File: config.mk
export PLATFORM = asap7
export DESIGN_NAME = fsm_key_unlock_ctrl
export DESIGN_NICKNAME = d
export VERILOG_FILES = /design/src/rtl/fsm_key_unlock_ctrl.sv
export SDC_FILE = /design/constraint.sdc
export NUM_CORES = 1
export LEC_CHECK = 0
export BUFFER_PORTS_ARGS = -buffer_cell BUFx2_ASAP7_75t_R
export CORE_ASPECT_RATIO = 0.8
export CORE_MARGIN = 3
export CORE_UTILIZATION = 60
export CORNER = WC
export CTS_CLUSTER_DIAMETER = 20
export CTS_CLUSTER_SIZE = 40
export DETAILED_ROUTE_END_ITERATION = 10
export PLACE_DENSITY = 0.95
export RECOVER_POWER = 25
export SYNTH_ARGS = -nofsm -noshare
export SYNTH_HDL_FRONTEND = slang
export SYNTH_SLANG_ARGS = --single-unit
File: constraint.sdc
# times in ps, capacitances in fF
create_clock -name clk -period 551 [get_ports clk]
set_input_delay 82.65 -clock clk [delete_from_list [all_inputs] [get_ports clk]]
set_output_delay 82.65 -clock clk [all_outputs]
set_load 1 [all_outputs]
File: src/rtl/fsm_key_unlock_ctrl.sv
// ---------------------------------------------------------------------------
// fsm_key_unlock_ctrl
//
// Gatekeeper for a protected FSM. The protected FSM stays in reset with its
// clock disabled until the correct multi-word key sequence arrives on key_in.
// After MAX_FAIL wrong attempts in a row, the controller enters a timed
// lockout.
//
// Optional feature: define UNLOCK_TIMEOUT_EN to limit how long the block can
// stay unlocked. When defined, UNLOCKED lasts at most UNLOCK_TMO cycles.
//
// Ports
//   clk        : clock. Every state change happens on the rising edge.
//   rst        : asynchronous reset, active low.
//   start      : begins an unlock attempt. Only sampled in IDLE.
//   key_valid  : key_in holds a valid key word in this cycle.
//   key_in     : key word, KEY_W bits.
//   relock     : forces UNLOCKED back to IDLE.
//   busy       : high while an attempt is being checked (CHECK / FAIL_WAIT).
//   unlocked   : high in UNLOCKED.
//   locked_out : high in LOCKOUT.
//   fsm_en     : clock enable for the protected FSM. High only when unlocked.
//   fsm_rst    : reset for the protected FSM, active high. Low only when
//                unlocked.
//   fail_cnt   : count of consecutive failed attempts. Saturates at MAX_FAIL.
//
// Each flag output is a register decoded from the current state, so a flag
// follows its state by one clock cycle.
// ---------------------------------------------------------------------------
module fsm_key_unlock_ctrl #(
  parameter int unsigned             KEY_W       = 8,
  parameter int unsigned             SEQ_LEN     = 4,
  parameter logic [SEQ_LEN*KEY_W-1:0] KEY_SEQ    = 32'hE10F3CA5,
  parameter int unsigned             MAX_FAIL    = 3,
  parameter int unsigned             LOCKOUT_CYC = 16
`ifdef UNLOCK_TIMEOUT_EN
  , parameter int unsigned           UNLOCK_TMO  = 64
`endif
) (
  input  logic             clk,
  input  logic             rst,
  input  logic             start,
  input  logic             key_valid,
  input  logic [KEY_W-1:0] key_in,
  input  logic             relock,
  output logic             busy,
  output logic             unlocked,
  output logic             locked_out,
  output logic             fsm_en,
  output logic             fsm_rst,
  output logic [2:0]       fail_cnt
);

  localparam int unsigned IDX_W  = $clog2(SEQ_LEN);
  localparam int unsigned LOCK_W = $clog2(LOCKOUT_CYC + 1);
`ifdef UNLOCK_TIMEOUT_EN
  localparam int unsigned TMO_W  = $clog2(UNLOCK_TMO + 1);
`endif

  typedef enum logic [2:0] {
    S_IDLE      = 3'd0,
    S_CHECK     = 3'd1,
    S_FAIL_WAIT = 3'd2,
    S_UNLOCKED  = 3'd3,
    S_LOCKOUT   = 3'd4
  } state_t;

  state_t             state_reg;
  logic [IDX_W-1:0]   idx_reg;
  logic               mismatch_reg;
  logic [LOCK_W-1:0]  lock_timer_reg;
`ifdef UNLOCK_TIMEOUT_EN
  logic [TMO_W-1:0]   tmo_timer_reg;
`endif

  // Split the packed key into words. Word 0 is checked first.
  logic [KEY_W-1:0] key_word [SEQ_LEN];
  for (genvar gi = 0; gi < SEQ_LEN; gi++) begin : g_key_word
    assign key_word[gi] = KEY_SEQ[gi*KEY_W +: KEY_W];
  end

  logic word_bad;
  logic last_word;
  assign word_bad  = (key_in != key_word[idx_reg]);
  assign last_word = (idx_reg == IDX_W'(SEQ_LEN - 1));

  always_ff @(posedge clk or negedge rst) begin
    if (!rst) begin
      state_reg      <= S_IDLE;
      idx_reg        <= '0;
      mismatch_reg   <= 1'b0;
      lock_timer_reg <= '0;
`ifdef UNLOCK_TIMEOUT_EN
      tmo_timer_reg  <= '0;
`endif
      fail_cnt       <= 3'd0;
      busy           <= 1'b0;
      unlocked       <= 1'b0;
      locked_out     <= 1'b0;
      fsm_en         <= 1'b0;
      fsm_rst        <= 1'b1;
    end else begin
      busy       <= (state_reg == S_CHECK) || (state_reg == S_FAIL_WAIT);
      unlocked   <= (state_reg == S_UNLOCKED);
      fsm_en     <= (state_reg == S_UNLOCKED);
      fsm_rst    <= (state_reg != S_UNLOCKED);
      locked_out <= (state_reg == S_LOCKOUT);

      case (state_reg)
        S_IDLE: begin
          if (start) begin
            state_reg    <= S_CHECK;
            idx_reg      <= '0;
            mismatch_reg <= 1'b0;
          end
        end

        S_CHECK: begin
          // Every word is consumed, even after a mismatch. This keeps the
          // attempt length independent of where the first wrong word was.
          if (key_valid) begin
            if (last_word) begin
              idx_reg      <= '0;
              mismatch_reg <= 1'b0;
              if (mismatch_reg || word_bad) begin
                state_reg <= S_FAIL_WAIT;
                if (fail_cnt < 3'(MAX_FAIL)) begin
                  fail_cnt <= fail_cnt + 3'd1;
                end
              end else begin
                state_reg <= S_UNLOCKED;
                fail_cnt  <= 3'd0;
`ifdef UNLOCK_TIMEOUT_EN
                tmo_timer_reg <= TMO_W'(UNLOCK_TMO);
`endif
              end
            end else begin
              idx_reg      <= idx_reg + 1'b1;
              mismatch_reg <= mismatch_reg | word_bad;
            end
          end
        end

        S_FAIL_WAIT: begin
          if (fail_cnt == 3'(MAX_FAIL)) begin
            state_reg      <= S_LOCKOUT;
            lock_timer_reg <= LOCK_W'(LOCKOUT_CYC);
          end else begin
            state_reg <= S_IDLE;
          end
        end

        S_UNLOCKED: begin
`ifdef UNLOCK_TIMEOUT_EN
          if (relock || (tmo_timer_reg == TMO_W'(1))) begin
            state_reg     <= S_IDLE;
            tmo_timer_reg <= '0;
          end else begin
            tmo_timer_reg <= tmo_timer_reg - 1'b1;
          end
`else
          if (relock) begin
            state_reg <= S_IDLE;
          end
`endif
        end

        S_LOCKOUT: begin
          // The timer is loaded with LOCKOUT_CYC. Leaving at a count of 1
          // gives exactly LOCKOUT_CYC cycles in this state.
          if (lock_timer_reg == LOCK_W'(1)) begin
            state_reg      <= S_IDLE;
            lock_timer_reg <= '0;
            fail_cnt       <= 3'd0;
          end else begin
            lock_timer_reg <= lock_timer_reg - 1'b1;
          end
        end

        default: state_reg <= S_IDLE;
      endcase
    end
  end

endmodule

==> reports/qor.yml, run 1 <==
syn_avg_cell_area_sq_um: 0.137
finalClockSkew_ps: 6.19
fin_cells: 188
synth_top_cell_by_area: "DFFASRHQNx1"
place_area_sq_um: 19.0
grt_use_total_pct: 3.18
cts_setup_buffers: 0
grt_pass1_vias: 1079
largest_register_ffs: 5
synthSimpleGateAreaFrac_pct: 27.7
fin_tns_setup_ps: 0
gr-total-overflow: 0
yosysSeqAreaShare_pct: 42.3
powerDensity_mw_per_mm2: 7790
yosys_warnings: 1
wirelength_um: 324
p_leak_nw: 174
drc: 0
tightest_slew_ps: 119
worst_ir_drop_vdd_uv: 3850
design.core.area_sq_um: 24.7
hold_violations: 0
yosys.cell_types.count: 32
power_mw: 0.151
cp_max_fo: 7
cts_tree: "done"
fill_cells: 116
synth_top_area_share_pct: 42.3
drive_gt1_share_pct: 29.5
fin_crit_sh_pct: 74.6
cap_violations: 0
yosys.area_share.adder_pct: 0
crit_type: "reg2reg"
cts_sinks: 18
period_minus_slack_ps: 411
vias: 1189
pin_count: 21
cts_htree_levels: 1
areaGrowthSynthToFinish_pct: 20.3
worstSetupEndpoint: "state_reg[0]"
r2r_setup_slack_ps: 140
dieArea_sq_um: 125
cp_data_required_time_ps: 591
critPathLaunch: "idx_reg[0]"
grt_pass1_wl_um: 507
clk_pin_slew_ps: 46
timing.rr.end: "state_reg[0]"
clock_latency_ps: 66
ys_seq_elements: 18
ant_nets: 0
wl_per_cell_um: 1.72
crit_path_end_kind: "register"
synth_area_sq_um: 16.1
max_slew_margin_pct: 62.8
status: "completed"
place_inst: 184
hold_path_class: "in2async"
rsz0062_at_grt: "false"
r2r_cells: 5
die_height_um: 10.6
cts_hold_buf: 0
clock_path_buffers: 2
dp_hpwl_um: 272
synthCells: 118
maxSlewViolCount: 0
cp.arrival_ps: 451
regArea_sq_um: 6.82
nets: 170
gp_congestion: 0.497
cp-start-kind: "register"
io_buffer_count: 20
rr_startpoint: "idx_reg[0]"
max_freq_mhz: 2430
multi_input_area_sq_um: 7.98
cts_buffers: 3
viasPerCell: 6.32
setup_viol_count_final: 0
drtIter0Drc: 3
start_util_pct: 65.2
firstDrtPassIters: 3
synth_compound_area_share_pct: 17.7
yosys-top-cells-area: "DFFASRHQNx1 42%, INVx1 6.0%, AND3x1 4.3%"
synth_xor_xnor_area_share_pct: 4.07
grt_max_degree: 19
n_antenna_cell: 0
cts-root-buf: "BUFx2"
die_width_um: 11.8
fin_area_sq_um: 19.4
synth_comb_area_leader: "simple AND/OR/NAND/NOR gates"
ctsResizeCount: 0
num_rows: 16
-- worst min path at each step --
stage	startpoint	to	cells after the start
floorplan	rst	fsm_rst	0
global placement	fail_cnt[2]	fail_cnt[2]	1
detailed placement	fail_cnt[2]	fail_cnt[2]	1
CTS	rst	fail_cnt[2]	1
global route	rst	lock_timer_reg[3]	1
finish	rst	fsm_en	1
-- metal layers --
layer | routed length, um | track usage, % | share of wire, % | vias up
M1 | - | - | - | 458
M2 | 112 | 6.94 | 35 | 634
M3 | 138 | 5.18 | 43 | 81
M4 | 47 | 1.89 | 15 | 16
M5 | 26 | 1.76 | 8.0 | 0
M6 | 0 | 0 | 0 | 0
M7 | 0 | 0 | 0 | -
-- through the flow --
| stage | hold slack, ps | utilization [%] | setup slack (ps) |
|---|---|---|---|
| global route | 21.6 | 78.5 | 129 |
| detailed placement | 90.8 | 76.9 | 149 |
| CTS | 22.8 | 78.5 | 141 |
| finish | 21.2 | 78.5 | 140 |
| floorplan | 39.8 | - | 162 |
| global placement | 90.9 | 76.9 | 156 |
-- where the power goes --
part / total [mW] / switching [mW] / internal, mW
clock network: 0.0179 / 0.00872 / 0.00913
logic: 0.0751 / 0.0362 / 0.0388
registers: 0.0582 / 0.0141 / 0.0441
total: 0.151 / 0.0590 / 0.0920
-- area by class of cell --
cell class	instances	area share, %
Multi-Input combinational cell	73	41.1
Tie cell	18	4.06
Sequential cell	18	35.2
Tap cell	32	4.81
Inverter	23	5.33
Clock buffer	4	2.03
Timing Repair Buffer	20	7.51
-- worst max-delay path, stage by stage, from the launching register on --
cell         delay (ps)
DFFASRHQNx1         134
OR2x2                51
OR5x1                78
OAI21x1              29
AND3x1               58
AO21x2               34
-- cell usage in the layout (no fill, tap or decap), drive strengths merged, types with 2 or more instances in the layout --
cell type | synthesis | routed
OR3 | 5 | 5
OR2 | 6 | 6
AO31 | 2 | 2
DFFASRHQN | 18 | 18
BUF | 3 | 24
AND5 | 3 | 3
AO21 | 5 | 5
INV | 23 | 23
AO32 | 2 | 2
AND2 | 5 | 5
TIEHI | 1 | 18
AOI21 | 2 | 2
AND3 | 8 | 8
NOR2 | 5 | 5
AND4 | 2 | 2
AOI22 | 2 | 2
XOR2 | 3 | 3
NAND2 | 7 | 7
OR5 | 2 | 2
OA211 | 2 | 2
NAND3 | 2 | 2
AO22 | 2 | 2
OR4 | 2 | 2
-- synthesized netlist by cell type --
cell type,number
OAI21x1,1
AND4x1,2
NAND3x1,2
OA22x2,1
AND3x1,8
AO32x1,2
AOI21x1,2
AO21x2,1
XNOR2x1,1
AOI22x1,2
BUFx3,2
OR3x1,5
OA21x2,1
AND2x2,5
NOR2x1,5
AO22x1,2
XOR2x2,3
DFFASRHQNx1,18
AO21x1,4
OR5x1,2
TIEHIx1,1
AOI211x1,1
OR2x2,6
OAI22x1,1
OR4x1,2
NAND2x1,7
BUFx2,1
INVx1,22
OA211x2,2
AND5x1,3
INVx3,1
AO31x2,2
-- cells by family after synthesis --
logic type | Yosys count
AO/OA/AOI/OAI | 22
XOR/XNOR | 4
buffers and inverters | 26
flip-flops | 18
other | 1
AND/OR/NAND/NOR | 47
No activity file was read; power rests on OpenSTA's default activity.
==> inputs of run 2 (changes only) <==
Settings changed: CORE_UTILIZATION 60 to 56, PLACE_DENSITY 0.95 to 0.92.
Clock period 551 ps to 429 ps, I/O delays scaled along.
==> run 2 against run 1 <==
Against the previous run:
- first-iteration DRC count grew to 5.7 times the previous value
- cell count up 1.6%
- count of clock-buffer cells in the layout is the same
- core utilization is 2.0 points lower
- cell area grew 1.1%
==> reports/qor.yml, run 2 (synthesis gave the netlist of run 1 again) <==
p_seq_share_pct: 36.9
start_util_pct: 62.8
clk_pin_slew_ps: 46
cts-root-buf: "BUFx2"
gr-total-overflow: 0
grt_use_total_pct: 3.19
gp_congestion: 0.498
clock_path_buffers: 2
clock_latency_ps: 66
grt_pass1_vias: 1096
nets: 173
crit_type: "reg2reg"
viasPerCell: 6.36
top_usage_layer: "M2"
cts_sinks: 18
p_int_mw: 0.120
die_width_um: 12.0
crit_path_end_kind: "register"
worst_ir_drop_vdd_uv: 2690
m4_usage_pct: 1.59
slowest_delay_ps: 132
drtIter0Drc: 17
r2r_cells: 5
design.core.area_sq_um: 25.7
pin_count: 21
die_height_um: 10.8
r2r_setup_slack_ps: 17
m3_usage_pct: 5.23
vias: 1214
setup_viol_count_final: 0
timing.rr.end: "state_reg[0]"
num_rows: 16
status: "completed"
rr_startpoint: "idx_reg[1]"
ant_nets: 0
cp_max_fo: 7
worst_path_max_delay_cell: "DFFASRHQNx1"
pwr-share-comb_pct: 51.3
wirelength_um: 332
dp_hpwl_um: 282
cts_buffers: 3
drive_gt1_share_pct: 30.8
period_minus_slack_ps: 412
crit_chain: "OR2x2 > OR5x1 > OAI21x1 > AND3x1 > AO21x2"
fin_tns_setup_ps: 0
cts_setup_buffers: 0
max_freq_mhz: 2430
p_clk_share_pct: 11.8
n_antenna_cell: 0
finish.utilization_pct: 76.5
grt_pass1_wl_um: 530
cap_violations: 0
tightest_slew_ps: 120
hold_path_class: "in2async"
p_sw_share_pct: 39.0
ctsResizeCount: 0
cp.arrival_ps: 452
switchingPower_mw: 0.0770
fin_crit_sh_pct: 96.1
fill_cells: 128
firstDrtPassIters: 4
cpLargestDelayFamily: "simple AND/OR/NAND/NOR gates"
wl_per_cell_um: 1.74
p_leak_nw: 179
hold_violations: 0
rsz0062_at_grt: "false"
cp_data_required_time_ps: 469
cts_hold_buf: 0
dieArea_sq_um: 130
final_cell_mix: "26 x BUFx2, 22 x INVx1, 18 x DFFASRHQNx1, 18 x TIEHIx1, 8 x AND3x1"
final_common_cell: "BUFx2"
io_buffer_count: 20
grt_max_degree: 19
cp.buffers_inverters: 0
cts_tree: "done"
max_slew_margin_pct: 62.4
maxSlewViolCount: 0
whs_ps: 2.01
drc: 0
largest_register_ffs: 5
cts_htree_levels: 1
cp-start-kind: "register"
powerDensity_mw_per_mm2: 10100
grt_use_m2_pct: 7.13
areaGrowthSynthToFinish_pct: 21.7
finalClockSkew_ps: 5.42
run 2: per-layer routing:
metal	wire length, um	part of all wire, %	up-vias
M7	0	0	-
M4	39	12	13
M5	27	8.1	0
M6	0	0	0
M1	-	-	464
M3	136	41	103
M2	129	39	634
run 2: worst reg2reg max path, stage by stage, from the launching register on:
cell and delay [ps]:
DFFASRHQNx1 132, OR2x2 55, OR5x1 79, OAI21x1 30, AND3x1 57, AO21x2 33
run 2: stage by stage:
step                      power, mW  std cells  setup WS [ps]  cell area (sq um)
final                         0.197        191           16.7               19.6
after floorplan               0.155        135           40.4               16.9
after CTS                     0.197        191           17.6               19.6
after global placement        0.172        187           33.8               19.2
after detailed placement      0.174        187           27.8               19.2
after global routing          0.205        191           6.19               19.6
run 2: area by class of cell:
| class | count | area (sq um) | area share, % |
|---|---|---|---|
| repair buffers | 23 | 1.68 | 8.54 |
| well taps | 32 | 0.933 | 4.75 |
| inverters | 23 | 1.04 | 5.27 |
| flip-flops and latches | 18 | 6.82 | 34.8 |
| tie cells | 18 | 0.787 | 4.01 |
| clock buffers | 4 | 0.394 | 2.01 |
| multi-input cells | 73 | 7.98 | 40.6 |
run 2: how the worst max path moves through the flow:
stage,from,to,depth (start not counted)
finish,idx_reg[1],state_reg[0],5
global route,idx_reg[1],state_reg[0],5
CTS,idx_reg[1],state_reg[0],5
detailed placement,idx_reg[1],state_reg[0],5
global placement,idx_reg[1],state_reg[0],5
floorplan,idx_reg[1],state_reg[0],5
run 2: power by group through the flow:
stage	Combinational, mW	Clock, mW	Sequential (mW)
floorplan	0.0827	0	0.0726
global placement	0.0989	0	0.0731
detailed placement	0.101	0	0.0737
CTS	0.101	0.0235	0.0727
global route	0.106	0.0245	0.0744
finish	0.101	0.0233	0.0729
==> inputs of run 3 (changes only) <==
Settings changed: BUFFER_PORTS_ARGS -buffer_cell BUFx2_ASAP7_75t_R to -buffer_cell BUFx4_ASAP7_75t_R, SKIP_LAST_GASP from default to 1.
Clock period 429 ps to 450 ps, I/O delays scaled along.
==> run 3 against run 2 <==
Against the previous run:
- critical path depth stayed put
- sequential share of layout area is 0.95 points lower
- global-route usage increased by 0.10 points
- largest power group unchanged
==> reports/qor.yml, run 3 (synthesis gave the netlist of run 1 again) <==
finalClockSkew_ps: 6.79
gr-total-overflow: 0
dieArea_sq_um: 130
cap_violations: 0
fin_tns_setup_ps: 0
clk_pin_slew_ps: 48
cts_tree: "done"
crit_path_end_kind: "register"
cts-root-buf: "BUFx2"
wirelength_um: 352
max_slew_margin_pct: 61.9
worstSetupEndpoint: "state_reg[0]"
r2r_cells: 5
powerDensity_mw_per_mm2: 9550
cp.arrival_ps: 451
pwr-share-comb_pct: 51.8
die_width_um: 12.0
cp-start-kind: "register"
hold_violations: 0
p_seq_share_pct: 36.7
cts_setup_buffers: 0
max_freq_mhz: 2440
p_clk_share_pct: 11.6
grt_pass1_wl_um: 540
pin_count: 21
p_int_mw: 0.118
clock_path_buffers: 2
drive_gt1_share_pct: 30.8
cpLargestDelayFamily: "simple AND/OR/NAND/NOR gates"
worst_ir_drop_vdd_uv: 2240
m2Wirelength_um: 124
cp.depth: 5
nets: 173
grt_use_total_pct: 3.29
status: "completed"
power_mw: 0.193
setup_viol_count_final: 0
cp_data_required_time_ps: 492
cts_sinks: 18
viasPerCell: 6.37
grt_pass1_vias: 1109
critPathLaunch: "idx_reg[1]"
cts_buffers: 3
design.core.area_sq_um: 25.7
rsz0062_at_grt: "false"
vias: 1216
p_sw_share_pct: 38.7
areaGrowthSynthToFinish_pct: 25.1
largest_register_ffs: 5
worst_path_max_delay_cell: "DFFASRHQNx1"
fin_crit_sh_pct: 90.9
drtIter0Drc: 21
num_rows: 16
switchingPower_mw: 0.0745
maxSlewViolCount: 0
final_common_cell: "INVx1"
dp_hpwl_um: 298
die_height_um: 10.8
drc: 0
wl_per_cell_um: 1.84
gp_congestion: 0.502
cts_htree_levels: 1
hold_path_class: "in2async"
n_antenna_cell: 0
clock_latency_ps: 68
wl_m3_um: 159
p_leak_nw: 196
period_minus_slack_ps: 409
start_util_pct: 62.8
dr.max_layer_used: "M5"
timing.rr.end: "state_reg[0]"
io_buffer_count: 20
firstDrtPassIters: 2
grt_max_degree: 19
rr_startpoint: "idx_reg[1]"
crit_chain: "OR2x2 > OR5x1 > OAI21x1 > AND3x1 > AO21x2"
slowest_delay_ps: 132
final_cell_mix: "22 x INVx1, 19 x BUFx4, 18 x DFFASRHQNx1, 18 x TIEHIx1, 8 x AND3x1"
crit_type: "reg2reg"
cp.buffers_inverters: 0
tightest_slew_ps: 122
r2r_setup_slack_ps: 41
cp_max_fo: 7
ant_nets: 0
m4_wirelength_um: 42
run 3: cell count changes in the layout (fill, tap and decap cells not counted):
cell,before,now
BUFx2,26,7
BUFx4,0,19
run 3: worst min path at each step:
stage / from / endpoint / slack [ps] / cells past startpoint
final: rst / fail_cnt[0] / 27 / 2
after global routing: rst / fail_cnt[1] / 27 / 2
after CTS: rst / fail_cnt[0] / 0.3 / 1
after detailed placement: rst / fail_cnt[0] / 83 / 1
after global placement: rst / fail_cnt[0] / 82 / 1
after floorplan: rst / fsm_rst / 25 / 0
run 3: final cells by class:
| type | count | area [sq um] |
|---|---|---|
| Clock buffer | 4 | 0.394 |
| Fill cell | 130 | 5.48 |
| Inverter | 23 | 1.04 |
| Multi-Input combinational cell | 73 | 7.98 |
| Sequential cell | 18 | 6.82 |
| Tap cell | 32 | 0.933 |
| Tie cell | 18 | 0.787 |
| Timing Repair Buffer | 23 | 2.23 |
run 3: power by group through the flow:
| stage | clock (mW) | sequential, mW | combinational [mW] |
|---|---|---|---|
| after floorplan | 0 | 0.0692 | 0.0789 |
| after global placement | 0 | 0.0707 | 0.0966 |
| after detailed placement | 0 | 0.0715 | 0.0989 |
| after CTS | 0.0222 | 0.0706 | 0.0996 |
| after global routing | 0.0235 | 0.0720 | 0.104 |
| final | 0.0223 | 0.0707 | 0.0997 |
run 3: worst register-to-register path: stages (launching register included):
cell         delay, ps
DFFASRHQNx1        132
OR2x2               54
OR5x1               78
OAI21x1             29
AND3x1              58
AO21x2              34
run 3: routing by layer:
metal	up-vias	track usage [%]
M5	0	1.67
M2	646	6.79
M7	-	0
M4	13	1.65
M1	465	-
M6	0	0
M3	92	6.02
run 3: repair_timing:
action	4_1_cts	5_1_grt
resized for setup	0	0
hold buffers	0	1
endpoints found under the hold margin	0	9
run 3: stage by stage:
stage / instance area (sq um) / utilization [%] / hold slack [ps] / std cells / setup slack, ps
floorplan: 16.9 / - / 24.7 / 135 / 61.4
global placement: 19.7 / 76.9 / 82.2 / 186 / 55.0
detailed placement: 19.7 / 76.9 / 82.5 / 186 / 46.6
CTS: 20.1 / 78.5 / 0.300 / 190 / 39.1
global route: 20.2 / 78.6 / 27.4 / 191 / 34.8
finish: 20.2 / 78.6 / 26.9 / 191 / 40.8
